[config.mk]
export PLATFORM = ihp-sg13g2
export DESIGN_NAME = clkdiv_ctrl
export DESIGN_NICKNAME = d
export VERILOG_FILES = /design/src/rtl/clkdiv_pkg.sv /design/src/rtl/clkdiv_core.sv /design/src/rtl/clkdiv_ctrl.sv
export SDC_FILE = /design/constraint.sdc
export NUM_CORES = 1
export LEC_CHECK = 0
export CORE_UTILIZATION = 35
export CTS_CLUSTER_SIZE = 4
export DETAILED_ROUTE_END_ITERATION = 7
export DONT_BUFFER_PORTS = 1
export GPL_ROUTABILITY_DRIVEN = 0
export SYNTH_ARGS = -nofsm -noshare
export SYNTH_HDL_FRONTEND = slang
export SYNTH_HIERARCHICAL = 1
export SYNTH_SLANG_ARGS = --single-unit
[constraint.sdc]
create_clock -name clkin -period 3.6 [get_ports clkin]
set_input_delay 0.72 -clock clkin [delete_from_list [all_inputs] [get_ports clkin]]
set_output_delay 0.72 -clock clkin [all_outputs]
set_load 0.05 [all_outputs]
[src/rtl/clkdiv_pkg.sv]
// clkdiv_pkg: shared types and constants for the clock divider controller.
package clkdiv_pkg;

  // Controller states: idle, clocking, and finishing the current period.
  typedef enum logic [1:0] {
    IDLE     = 2'd0,
    RUN      = 2'd1,
    STOPPING = 2'd2
  } state_e;

  // Smallest usable divide ratio; ratios 0 and 1 are promoted to this.
  localparam int DIV_MIN       = 2;
  localparam int DEFAULT_WIDTH = 8;
  localparam int DEFAULT_DIV   = 100;

endpackage

[src/rtl/clkdiv_core.sv]
// clkdiv_core: period counter plus registered clkout/tick generation.
// The run and ratio inputs are the values that will be in force during the
// next clkin cycle. That lets clkout_q and tick_q line up with the count
// held in cnt_q, so tick is high exactly on the last cycle of each period.
module clkdiv_core
  import clkdiv_pkg::*;
#(
  parameter int WIDTH = DEFAULT_WIDTH
) (
  input  logic             clkin,
  input  logic             clrn,
  input  logic             run,
  input  logic [WIDTH-1:0] ratio,
  output logic             clkout,
  output logic             tick
);

  logic [WIDTH-1:0] n_eff;
  logic [WIDTH-1:0] half_n;
  logic [WIDTH-1:0] last_cnt;
  logic [WIDTH-1:0] cnt_q, cnt_d;
  logic             run_q, run_d;
  logic             clkout_q, clkout_d;
  logic             tick_q, tick_d;

  // Next count: restart at 0 on the first running cycle and after each wrap.
  always_comb begin
    n_eff    = (ratio < WIDTH'(DIV_MIN)) ? WIDTH'(DIV_MIN) : ratio;
    half_n   = n_eff >> 1;
    last_cnt = n_eff - WIDTH'(1);
    run_d    = run;
    cnt_d    = '0;
    if (run && run_q && !tick_q) begin
      cnt_d = cnt_q + WIDTH'(1);
    end
    clkout_d = run && (cnt_d < half_n);
    tick_d   = run && (cnt_d == last_cnt);
  end

  // Counter and output flops; reset clears everything, even mid-period.
  always_ff @(posedge clkin or negedge clrn) begin
    if (!clrn) begin
      cnt_q    <= '0;
      run_q    <= 1'b0;
      clkout_q <= 1'b0;
      tick_q   <= 1'b0;
    end else begin
      cnt_q    <= cnt_d;
      run_q    <= run_d;
      clkout_q <= clkout_d;
      tick_q   <= tick_d;
    end
  end

  assign clkout = clkout_q;
  assign tick   = tick_q;

endmodule

[src/rtl/clkdiv_ctrl.sv]
// clkdiv_ctrl: start/stop controlled clock divider with a double-buffered
// divide ratio. A new ratio is held pending and becomes active in IDLE on
// the next cycle, or while running only at a period wrap. div_ack is a
// registered pulse on the first cycle the new ratio is in force.
// Optional feature macro CLKDIV_BURST_EN: when defined, a run ends by itself
// after burst_len periods (burst_len = 0 means run until stop).
module clkdiv_ctrl
  import clkdiv_pkg::*;
#(
  parameter int WIDTH       = DEFAULT_WIDTH,
  parameter int DIV_DEFAULT = DEFAULT_DIV
) (
  input  logic             clkin,
  input  logic             clrn,
  input  logic             start,
  input  logic             stop,
  input  logic [WIDTH-1:0] div_val,
  input  logic             div_load,
  output logic             div_ack,
  input  logic [WIDTH-1:0] burst_len,
  output logic             clkout,
  output logic             tick,
  output logic             busy,
  output logic             done
);

  state_e           state_q, state_d;
  logic [WIDTH-1:0] ratio_q, ratio_d;
  logic [WIDTH-1:0] pend_val_q, pend_val_d;
  logic             pend_q, pend_d;
  logic             busy_q, busy_d;
  logic             done_q, done_d;
  logic             ack_q, ack_d;
  logic             activate;
  logic             core_tick;

`ifdef CLKDIV_BURST_EN
  logic [WIDTH-1:0] burst_q, burst_d;
  logic [WIDTH-1:0] periods_q, periods_d;
`else
  logic             burst_len_unused;
  assign burst_len_unused = ^burst_len;
`endif

  // Next-state, ratio handover and registered output decode.
  always_comb begin
    state_d    = state_q;
    ratio_d    = ratio_q;
    pend_val_d = pend_val_q;
    pend_d     = pend_q;
`ifdef CLKDIV_BURST_EN
    burst_d    = burst_q;
    periods_d  = periods_q;
`endif
    activate = pend_q && ((state_q == IDLE) || core_tick);

    case (state_q)
      IDLE: begin
        if (start && !stop) begin
          state_d = RUN;
`ifdef CLKDIV_BURST_EN
          burst_d   = burst_len;
          periods_d = '0;
`endif
        end
      end
      RUN: begin
        if (core_tick) begin
          if (stop) begin
            state_d = IDLE;
          end
`ifdef CLKDIV_BURST_EN
          else if ((burst_q != '0) && ((periods_q + WIDTH'(1)) == burst_q)) begin
            state_d = IDLE;
          end else begin
            periods_d = periods_q + WIDTH'(1);
          end
`endif
        end else if (stop) begin
          state_d = STOPPING;
        end
      end
      STOPPING: begin
        if (core_tick) begin
          state_d = IDLE;
        end
      end
      default: state_d = IDLE;
    endcase

    // The old pending value is consumed first so a coinciding load stays pending.
    if (activate) begin
      ratio_d = pend_val_q;
      pend_d  = 1'b0;
    end
    if (div_load) begin
      pend_val_d = div_val;
      pend_d     = 1'b1;
    end

    busy_d = (state_d != IDLE);
    done_d = (state_q != IDLE) && (state_d == IDLE);
    ack_d  = activate;
  end

  // Controller state and registered status outputs.
  always_ff @(posedge clkin or negedge clrn) begin
    if (!clrn) begin
      state_q    <= IDLE;
      ratio_q    <= WIDTH'(DIV_DEFAULT);
      pend_val_q <= '0;
      pend_q     <= 1'b0;
      busy_q     <= 1'b0;
      done_q     <= 1'b0;
      ack_q      <= 1'b0;
`ifdef CLKDIV_BURST_EN
      burst_q    <= '0;
      periods_q  <= '0;
`endif
    end else begin
      state_q    <= state_d;
      ratio_q    <= ratio_d;
      pend_val_q <= pend_val_d;
      pend_q     <= pend_d;
      busy_q     <= busy_d;
      done_q     <= done_d;
      ack_q      <= ack_d;
`ifdef CLKDIV_BURST_EN
      burst_q    <= burst_d;
      periods_q  <= periods_d;
`endif
    end
  end

  clkdiv_core #(
    .WIDTH (WIDTH)
  ) u_core (
    .clkin  (clkin),
    .clrn   (clrn),
    .run    (busy_d),
    .ratio  (ratio_d),
    .clkout (clkout),
    .tick   (core_tick)
  );

  assign tick    = core_tick;
  assign busy    = busy_q;
  assign done    = done_q;
  assign div_ack = ack_q;

endmodule
==> results.py, run 1 <==
metrics = {
    "floorplan": {
        "die_h_um": 133.8,
        "initial_utilization_pct": 36.72,
        "die-area_um2": 17900,
        "top_level_ports": 26,
        "n_tap_cell": 0,
        "fp-row-count": 25,
        "core-area_um2": 9299,
        "die-width_um": 133.8,
    },
    "synthesis": {
        "synth_seq_area_share_pct": 47.35,
        "yosys-top-cells-area": "sg13g2_dfrbpq_1, sg13g2_mux2_1, sg13g2_o21ai_1",
        "ys_dominant_reg_cell": "sg13g2_dfrbpq_1",
        "synth.net_count": 223,
        "postSynthCellCount": 202,
        "synth.lib_cells_used.distinct": 34,
        "syn_area_per_cell_um2": 16.90,
        "synth.top_cells.by_count": "sg13g2_dfrbpq_1, sg13g2_inv_1, sg13g2_o21ai_1",
        "yosysTopAreaCellShare_pct": 47.35,
        "yosysMostFrequentCell": "sg13g2_dfrbpq_1",
        "synthesis.area_um2": 3415,
        "yosysWarningCount": 4,
        "ys_seq_elements": 33,
        "synth_top_area_cell": "sg13g2_dfrbpq_1",
    },
    "detailed_routing": {
        "route.layer.metal2.wl_um": 2760,
        "routed-wl-metal3_um": 2496,
        "metal4_length_um": 36,
        "dr.pass1.iters": 4,
        "antenna_violating_nets_left": 0,
        "drc": 0,
        "post_drt_wl_per_cell_um": 24.39,
        "dr_vias": 1395,
        "vias_per_cell": 6.429,
        "wl_um": 5293,
        "detailedRoute.firstIterationViolations": 95,
    },
    "power": {
        "leakage_nw": 374.0,
        "ir_drop_uv": 3294,
        "power.density_nw_per_um2": 369.7,
    },
    "min_path": {
        "hold_path_startpoint": "pend_val_q[7]$_DFFE_PN0P_",
        "min_path_type": "flop to flop",
        "hold-path-endpoint": "pend_val_q[7]$_DFFE_PN0P_",
        "worst_hold_path.num_cells": 1,
    },
    "grt": {
        "first_global_vias": 1501,
        "grt_first_pass_wirelength_um": 8978,
        "grt.overflow.total": 0,
        "grt_antenna_before_repair": 0,
        "grt_use_total_pct": 4.607,
        "grt_start_max_net_pins": 34,
    },
    "sta": {
        "max_freq_mhz": 437.1,
        "timing.final.max_slew_violations": 0,
        "layout_worst_path_cycle_share_pct": 63.55,
        "finalClockSkew_ns": 0.005050,
        "setup-violations-final": 0,
        "worst_slew_pin_slew_ns": 0.4710,
        "setup_total_negative_slack_ns": 0,
        "worst_hold_slack_ns": 0.3177,
        "final.min_clock_period_ns": 2.288,
        "pins_over_their_fanout_limit": 0,
        "max-slew-margin-rel_pct": 81.21,
        "grt_setup_unrepaired": "false",
        "finalHoldViolations": 0,
    },
    "clock_network": {
        "cts.root.buffer_cell": "sg13g2_buf_4",
        "cts_post_setup_buffers_inserted": 0,
        "cts_max_path_buffers": 2,
        "cts_resized": 0,
        "cts_tree": "done",
        "clk_pin_slew_worst_paths_ns": 0.04,
        "h-tree-depth": 3,
        "cts-hold-fix-buffers": 0,
        "insertion_delay_ns": 0.23,
        "clock_sink_count": 33,
        "cts-buffers-inserted": 9,
    },
    "placement": {
        "i_o_buffers": 0,
        "detailedPlacementHpwl_um": 3774,
        "placed_cells_incl_taps": 201,
    },
    "critical_path": {
        "timing.critical_path.arrival_ns": 2.38,
        "setup.reg_to_reg.worst_slack_ns": 1.31,
        "crit-reg2reg-launch": "u_core/tick$_DFF_PN0_",
        "worstSetupEndpointType": "flop",
        "cp_max_fo": 8,
        "start_kind": "flop",
        "timing.reg2reg.worst_path_depth": 10,
        "worst_ep_required_time_ns": 3.69,
        "worst_setup_startpoint": "u_core/tick$_DFF_PN0_",
        "capture_point_of_the_worst_reg_to_reg_path": "u_core/tick$_DFF_PN0_",
        "worstSetupPathType": "flop to flop",
    },
    "finish": {
        "fin_util_pct": 37.78,
        "diodes": 0,
        "instances_no_fill": 217,
        "fill_cells": 595,
        "final_net_count": 233,
        "final_layout_size_suffix_gt1_share_pct": 7.834,
        "area_growth_pct": 2.869,
    },
    "run_status": {
        "status": "finished clean",
    },
    "flow_run": {
        "maxCapViolations": 0,
    },
}
critical path, stage by stage (launching register included):
cell             delay, ns
sg13g2_dfrbpq_1       0.34
sg13g2_o21ai_1        0.46
sg13g2_buf_1          0.25
sg13g2_mux2_1         0.27
sg13g2_or4_1          0.28
sg13g2_nor2_1         0.11
sg13g2_nand2_1        0.12
sg13g2_xnor2_1        0.12
sg13g2_nand2_1        0.05
sg13g2_a21oi_1        0.08
sg13g2_nor4_2         0.09
logic make-up (layout without fill, tap and decap cells):
group / Yosys count / count (layout) / share of synthesized area, %
compound gates: 45 / 45 / 13.44
xor+xnor: 8 / 8 / 3.401
flops: 33 / 33 / 47.35
buf+inv: 24 / 39 / 6.111
mux: 15 / 15 / 8.077
simple gates: 77 / 77 / 21.63
cell usage in the layout (no fill, tap or decap):
cell             count
sg13g2_a21o_1        3
sg13g2_nand3_1       5
sg13g2_nor2b_1       4
sg13g2_mux2_1       13
sg13g2_o21ai_1      16
sg13g2_buf_4         9
sg13g2_and4_1        1
sg13g2_mux2_2        2
sg13g2_a21oi_1      14
sg13g2_xor2_1        3
sg13g2_nor2_1       15
sg13g2_nor2b_2       1
sg13g2_or2_2         1
sg13g2_a221oi_1      4
sg13g2_nor2_2        1
sg13g2_nand2b_1     12
sg13g2_or2_1         3
sg13g2_buf_1         7
sg13g2_and3_1        1
sg13g2_xnor2_1       5
sg13g2_nand2_1      12
sg13g2_or3_1         3
sg13g2_a21oi_2       1
sg13g2_a22oi_1       7
sg13g2_nand4_1       3
sg13g2_or4_1         2
sg13g2_nor3_1        4
sg13g2_nor4_1        3
sg13g2_nand3b_1      4
sg13g2_nor4_2        2
sg13g2_dfrbpq_1     33
sg13g2_inv_1        23
area by class of cell:
| type | instances | area, um2 | share of cell area, % |
|---|---|---|---|
| clock buffer | 9 | 130.6 | 3.719 |
| clock inverter | 7 | 38.10 | 1.085 |
| inverter | 16 | 87.09 | 2.479 |
| multi-input combinational | 145 | 1589 | 45.25 |
| sequential | 33 | 1617 | 46.02 |
| timing repair buffer | 7 | 50.80 | 1.446 |
registers in the layout, summed over array words and instances, names as in the netlist:
signal and flops:
busy 1, div_ack 1, pend_q 1, u_core/clkout 1, u_core/run_q 1, done 1
pend_val_q 8, u_core/cnt_q 8, state_q 2, u_core/tick 1, ratio_q 8
metrics by stage:
step	power, mW	setup slack, ns	area (um2)
after floorplan	1.059	1.672	3415
after global placement	1.101	1.333	3344
after detailed placement	1.112	1.292	3344
after CTS	1.308	1.299	3513
after global routing	1.392	1.030	3513
final	1.299	1.312	3513
worst max-delay path by stage:
stage | endpoint | depth (start not counted) | slack, ns
after floorplan | u_core/tick$_DFF_PN0_ | 11 | 1.67
after global routing | u_core/clkout$_DFF_PN0_ | 9 | 1.03
after CTS | u_core/tick$_DFF_PN0_ | 10 | 1.30
after global placement | u_core/clkout$_DFF_PN0_ | 12 | 1.33
after detailed placement | u_core/clkout$_DFF_PN0_ | 12 | 1.29
final | u_core/tick$_DFF_PN0_ | 10 | 1.31
metal layers:
layer	up-vias	part of all wire (%)	track usage [%]
Metal5	-	0	0
Metal1	762	-	-
Metal4	0	0.68	0.07882
Metal3	8	47	7.672
Metal2	625	52	11.06
power by group:
| part | switching (mW) | internal (mW) | total [mW] |
|---|---|---|---|
| Sequential | 0.0644 | 0.622 | 0.687 |
| Clock | 0.0931 | 0.0972 | 0.191 |
| Combinational | 0.238 | 0.183 | 0.421 |
| Total | 0.396 | 0.902 | 1.30 |
Power figures use the tool's default switching activity.
==> inputs of run 2 (changes only) <==
==> constraint.sdc (replaced) <==
create_clock -name clkin -period 1.97 [get_ports clkin]
set_input_delay 0.394 -clock clkin [delete_from_list [all_inputs] [get_ports clkin]]
set_output_delay 0.394 -clock clkin [all_outputs]
set_load 0.05 [all_outputs]
==> run 2 against run 1 <==
Compared with the run above:
- combinational power increased by 96%
- sequential cell count unchanged
- critical endpoint is now u_core/clkout$_DFF_PN0_
- largest cell class unchanged
- worst setup slack lost 1.1 ns
- critical path depth is 1 higher
- first-iteration DRC count up 13%
- register-to-register slack worse by 1.1 ns
- cell count grew 4.6%
- global-route usage down 0.15 points
- clock skew is 0.0023 ns lower
==> results.py, run 2 (synthesized netlist as in run 1, its figures left out) <==
metrics = {
    "run_status": {
        "status": "finished clean",
    },
    "critical_path": {
        "timing.critical_path.cells": "nor2_2 -> o21ai_1 -> buf_1 -> mux2_2 -> nor4_2 -> nand2b_1 -> nand4_1 -> a22oi_1 -> a21o_1 -> a221oi_1 -> nand2b_1",
        "critPathMostFrequentCell": "sg13g2_nand2b_1",
        "critPathSlowestCell": "sg13g2_dfrbpq_1",
        "worstSetupEndpointType": "flop",
        "timing.critical_path.arrival_ns": 1.89,
        "worst_ep_required_time_ns": 2.07,
        "cp_max_fo": 7,
        "worstSetupPathType": "flop to flop",
        "worst_path_largest_cell_delay_ns": 0.25,
        "start_kind": "flop",
    },
    "floorplan": {
        "die-area_um2": 17900,
        "die_h_um": 133.8,
        "top_level_ports": 26,
        "initial_utilization_pct": 36.72,
        "die-width_um": 133.8,
        "core-area_um2": 9299,
        "n_tap_cell": 0,
        "fp-row-count": 25,
    },
    "clock_network": {
        "cts_post_setup_buffers_inserted": 0,
        "cts-buffers-inserted": 9,
        "h-tree-depth": 3,
        "insertion_delay_ns": 0.22,
        "cts-hold-fix-buffers": 0,
        "clock_sink_count": 33,
        "cts.root.buffer_cell": "sg13g2_buf_4",
        "cts_max_path_buffers": 2,
        "cts_resized": 0,
        "cts_tree": "done",
        "clk_pin_slew_worst_paths_ns": 0.04,
    },
    "finish": {
        "area_growth_pct": 5.420,
        "final_layout_size_suffix_gt1_share_pct": 9.251,
        "final_net_count": 243,
        "final_common_cell": "sg13g2_dfrbpq_1",
        "diodes": 0,
        "layout.cells.most_common_list": "sg13g2_dfrbpq_1, sg13g2_inv_1, sg13g2_o21ai_1, sg13g2_nor2_1",
        "largest_registers": "pend_val_q: 8 flops, ratio_q: 8 flops, u_core/cnt_q: 8 flops",
    },
    "detailed_routing": {
        "route.layer.metal2.wl_um": 2728,
        "dr_vias": 1432,
        "detailedRoute.firstIterationViolations": 107,
        "post_drt_wl_per_cell_um": 23.51,
        "dr.pass1.iters": 4,
        "drc": 0,
        "wl_um": 5337,
        "antenna_violating_nets_left": 0,
        "routed-wl-metal3_um": 2469,
        "vias_per_cell": 6.308,
        "metal4_length_um": 139,
    },
    "power": {
        "power.total_mw": 2.423,
        "leakage_nw": 370.0,
        "power.density_nw_per_um2": 673.1,
        "ir_drop_uv": 5833,
    },
    "sta": {
        "final.min_clock_period_ns": 1.788,
        "finalHoldViolations": 0,
        "grt_setup_unrepaired": "false",
        "pins_over_their_fanout_limit": 0,
        "max-slew-margin-rel_pct": 88.06,
        "layout_worst_path_cycle_share_pct": 90.78,
        "worst_slew_pin_slew_ns": 0.2993,
        "finalClockSkew_ns": 0.002768,
        "setup_total_negative_slack_ns": 0,
        "max_freq_mhz": 559.1,
        "setup-violations-final": 0,
        "timing.final.max_slew_violations": 0,
    },
    "grt": {
        "grt_start_max_net_pins": 34,
        "grt.overflow.total": 0,
        "first_global_vias": 1508,
        "grt_use_total_pct": 4.453,
        "grt_antenna_before_repair": 0,
        "grt_first_pass_wirelength_um": 8762,
    },
    "min_path": {
        "min_path_type": "primary input to flop",
    },
    "placement": {
        "i_o_buffers": 0,
        "detailedPlacementHpwl_um": 3918,
    },
    "flow_run": {
        "maxCapViolations": 0,
    },
}
-- run 2: cell types whose count changed in the layout (fill, tap and decap cells not counted), sizes merged --
cell  delta
buf     +10
-- run 2: stage by stage --
stage | worst slack [ns] | util, % | instance area, um2 | hold WS [ns] | cells
2_1_floorplan | 0.1576 | - | 3415 | 0.2887 | 202
3_3_place_gp | 0.1929 | 36.86 | 3427 | 0.3055 | 211
3_5_place_dp | 0.1891 | 36.86 | 3427 | 0.3116 | 211
4_1_cts | 0.1676 | 38.67 | 3596 | 0.2281 | 227
5_1_grt | 0.02976 | 38.71 | 3600 | 0.2144 | 227
6_report | 0.1815 | 38.71 | 3600 | 0.2382 | 227
-- run 2: worst max-delay path: cells and delay by family, from the launching register on --
kind / cells / cell delay (ns)
compound gates: 4 / 0.44
flops: 1 / 0.25
buf+inv: 1 / 0.13
mux: 1 / 0.24
simple gates: 5 / 0.61
-- run 2: layer usage --
metal | track usage (%) | vias to the layer above | part of all wire, %
Metal4 | 0.07882 | 0 | 2.6
Metal1 | - | 779 | -
Metal2 | 10.93 | 627 | 51
Metal3 | 7.233 | 26 | 46
Metal5 | 0 | - | 0
-- run 2: path summary, 6_finish.rpt --
path | to | start | depth (start not counted) | slack (ns)
worst max-delay path | u_core/clkout$_DFF_PN0_ | state_q[1]$_DFF_PN0_ | 11 | 0.18
worst min-delay path | state_q[0]$_DFF_PN0_ | stop | 1 | 0.24
worst max register to register | u_core/clkout$_DFF_PN0_ | state_q[1]$_DFF_PN0_ | 11 | 0.18
worst min register to register | pend_val_q[5]$_DFFE_PN0P_ | pend_val_q[5]$_DFFE_PN0P_ | 2 | 0.32
max in group asynchronous | div_ack$_DFF_PN0_ | clrn | 0 | 1.67
min in group asynchronous | u_core/cnt_q[1]$_DFF_PN0_ | clrn | 0 | 0.27
-- run 2: area by class of cell --
cell class / instances / area (um2)
Clock buffer: 9 / 130.6
Clock inverter: 7 / 38.10
Fill cell: 583 / 5699
Inverter: 16 / 87.09
Multi-Input combinational cell: 145 / 1593
Sequential cell: 33 / 1617
Timing Repair Buffer: 17 / 134.3
-- run 2: power by group --
part / internal (mW) / switching [mW] / total, mW
sequential: 1.14 / 0.117 / 1.25
clock: 0.178 / 0.163 / 0.341
combinational: 0.373 / 0.454 / 0.827
total: 1.69 / 0.734 / 2.42
==> inputs of run 3 (changes only) <==
--- a/config.mk
+++ b/config.mk
@@ -12,5 +12,4 @@
 export GPL_ROUTABILITY_DRIVEN = 0
 export SYNTH_ARGS = -nofsm -noshare
 export SYNTH_HDL_FRONTEND = slang
-export SYNTH_HIERARCHICAL = 1
 export SYNTH_SLANG_ARGS = --single-unit
==> run 3 against run 2 <==
Compared with the run above:
- power down 5.2%
- worst setup slack better by 0.016 ns
- via count grew 8.9%
- critical path depth unchanged
- final area up 0.55%
- cell count unchanged
- global-route usage is 0.53 points higher
- sequential cell count shrank 1
- first-iteration DRC count decreased by 28%
- largest cell class is now multi-input combinational cells
==> results.py, run 3 <==
metrics = {
    "run_status": {
        "status": "finished clean",
    },
    "grt": {
        "first_global_vias": 1607,
        "grt.overflow.total": 0,
        "grt_start_max_net_pins": 33,
        "grt_first_pass_wirelength_um": 9964,
        "grt_use_total_pct": 4.984,
        "grt_antenna_before_repair": 0,
    },
    "sta": {
        "setup-violations-final": 0,
        "grt_setup_unrepaired": "false",
        "finalHoldViolations": 0,
        "finalClockSkew_ns": 0.005636,
        "setup_total_negative_slack_ns": 0,
        "final.min_clock_period_ns": 1.773,
        "layout_worst_path_cycle_share_pct": 89.98,
        "timing.final.max_slew_violations": 0,
        "max-slew-margin-rel_pct": 86.62,
        "worst_slew_pin_slew_ns": 0.3354,
        "pins_over_their_fanout_limit": 0,
        "final.setup.worst_slack_ns": 0.1974,
        "worst_hold_slack_ns": 0.2475,
        "max_freq_mhz": 564.1,
    },
    "synthesis": {
        "ys_dominant_reg_cell": "sg13g2_dfrbpq_1",
        "synth_comb_area_leader": "simple AND/OR/NAND/NOR gates",
        "synth_seq_area_share_pct": 44.89,
        "synth_top_area_cell": "sg13g2_dfrbpq_1",
        "post_synth_xor_area_fraction_pct": 4.987,
        "fraction_of_the_mapped_netlist_area_in_compound_gates_pct": 11.63,
        "yosysMostFrequentCell": "sg13g2_dfrbpq_1",
        "postSynthCellCount": 217,
        "syn_area_per_cell_um2": 16.10,
        "yosys-top-cells-area": "sg13g2_dfrbpq_1, sg13g2_mux2_1, sg13g2_o21ai_1",
        "synthesis.area_um2": 3493,
        "synth.lib_cells_used.distinct": 32,
        "post_synth_and_or_nand_nor_area_fraction_pct": 25.72,
        "synth.net_count": 238,
        "yosysTopAreaCellShare_pct": 44.89,
        "muxShareOfSynthArea_pct": 8.312,
        "synth.top_cells.by_count": "sg13g2_dfrbpq_1, sg13g2_o21ai_1, sg13g2_nand2_1",
        "yosysWarningCount": 1,
        "ys_seq_elements": 32,
    },
    "clock_network": {
        "cts_max_path_buffers": 2,
        "cts_post_setup_buffers_inserted": 0,
        "cts_resized": 0,
        "clock_sink_count": 32,
        "insertion_delay_ns": 0.22,
        "cts_tree": "done",
        "cts.root.buffer_cell": "sg13g2_buf_4",
        "h-tree-depth": 3,
        "clk_pin_slew_worst_paths_ns": 0.04,
        "cts-buffers-inserted": 9,
        "cts-hold-fix-buffers": 0,
    },
    "critical_path": {
        "setup.reg_to_reg.worst_slack_ns": 0.20,
        "timing.reg2reg.worst_path_depth": 11,
        "worstSetupPathType": "flop to flop",
        "start_kind": "flop",
        "worstSetupEndpointType": "flop",
        "worst_ep_required_time_ns": 2.06,
        "cp_max_fo": 8,
        "timing.critical_path.arrival_ns": 1.86,
    },
    "floorplan": {
        "fp-row-count": 26,
        "core-area_um2": 9765,
        "initial_utilization_pct": 35.77,
        "die_h_um": 134.9,
        "die-area_um2": 18200,
        "n_tap_cell": 0,
        "die-width_um": 134.9,
        "top_level_ports": 26,
    },
    "min_path": {
        "worst_hold_path.num_cells": 1,
        "min_path_type": "primary input to flop",
    },
    "finish": {
        "instances_no_fill": 227,
        "final_common_cell": "sg13g2_dfrbpq_1",
        "diodes": 0,
        "area_growth_pct": 3.636,
        "final_net_count": 250,
        "final_layout_size_suffix_gt1_share_pct": 7.489,
        "layout.cells.most_common_list": "sg13g2_dfrbpq_1, sg13g2_o21ai_1, sg13g2_nand2_1",
        "largest_registers": "pend_val_q: 8 flops, ratio_q: 8 flops, u_core.cnt_q: 8 flops",
    },
    "detailed_routing": {
        "dr_vias": 1559,
        "detailedRoute.firstIterationViolations": 77,
        "vias_per_cell": 6.868,
        "wl_um": 5948,
        "drc": 0,
        "antenna_violating_nets_left": 0,
        "dr.pass1.iters": 4,
        "post_drt_wl_per_cell_um": 26.20,
    },
    "placement": {
        "placed_cells_incl_taps": 218,
        "detailedPlacementHpwl_um": 4397,
        "place_worst_setup_slack_ns": 0.2072,
        "i_o_buffers": 0,
    },
    "power": {
        "power.density_nw_per_um2": 634.8,
        "ir_drop_uv": 4462,
        "power.total_mw": 2.298,
        "leakage_nw": 400.7,
    },
    "flow_run": {
        "maxCapViolations": 0,
    },
}
## run 3: cell count changes after synthesis, sizes merged, moves of 3 or more
| cell | delta |
|---|---|
| nand3 | +5 |
| nor3 | +5 |
| a21oi | -5 |
| nand2 | +6 |
| and3 | +3 |
| nand2b | -8 |
| and2 | +5 |
| a22oi | -3 |
| xnor2 | +4 |
## run 3: final timing paths
check / from / to
setup / recovery: state_q[1]$_DFF_PN0_ / u_core.tick$_DFF_PN0_
max in group asynchronous: clrn / pend_val_q[5]$_DFFE_PN0P_
setup reg to reg: state_q[1]$_DFF_PN0_ / u_core.tick$_DFF_PN0_
hold / removal: div_load / pend_val_q[2]$_DFFE_PN0P_
min in group asynchronous: clrn / u_core.cnt_q[1]$_DFF_PN0_
hold reg to reg: pend_val_q[5]$_DFFE_PN0P_ / pend_val_q[5]$_DFFE_PN0P_
## run 3: area by class of cell
type,count,area (um2)
Clock buffer,9,130.6
Sequential cell,32,1568
Timing Repair Buffer,7,54.43
Inverter,17,97.98
Fill cell,611,6145
Multi-Input combinational cell,162,1769
## run 3: routing by layer
| metal | share of wire (%) | global-route usage, % | wire length [um] | vias up |
|---|---|---|---|---|
| Metal1 | - | - | - | 813 |
| Metal2 | 51 | 12.72 | 3039 | 714 |
| Metal3 | 46 | 7.766 | 2730 | 32 |
| Metal4 | 3.0 | 0.02606 | 178 | 0 |
| Metal5 | 0 | 0 | 0 | - |
## run 3: critical path, stage by stage, from the launching register on
cell and delay [ns]:
sg13g2_dfrbpq_1 0.25, sg13g2_nor2_2 0.08, sg13g2_o21ai_1 0.09, sg13g2_buf_2 0.15, sg13g2_inv_4 0.07, sg13g2_mux2_1 0.16, sg13g2_buf_1 0.17, sg13g2_mux2_1 0.20
sg13g2_o21ai_1 0.09, sg13g2_a221oi_1 0.09, sg13g2_nand3b_1 0.14, sg13g2_nor4_2 0.14
## run 3: metrics by stage
stage | utilization, % | instance area [um2]
after floorplan | - | 3493
after global placement | 35.73 | 3489
after detailed placement | 35.73 | 3489
after CTS | 37.07 | 3620
after global routing | 37.07 | 3620
final | 37.07 | 3620
## run 3: kinds of logic (layout without fill, tap and decap cells)
family	count (synthesis)	after routing
multiplexers	16	16
AND/OR/NAND/NOR	94	94
buffers and inverters	23	33
XOR/XNOR	12	12
AO/OA/AOI/OAI	40	40
flip-flops	32	32
## run 3: report_power, final
group	switching (mW)	total (mW)	internal, mW
logic	0.429	0.748	0.319
registers	0.129	1.23	1.10
clock network	0.151	0.318	0.167
total	0.709	2.30	1.59
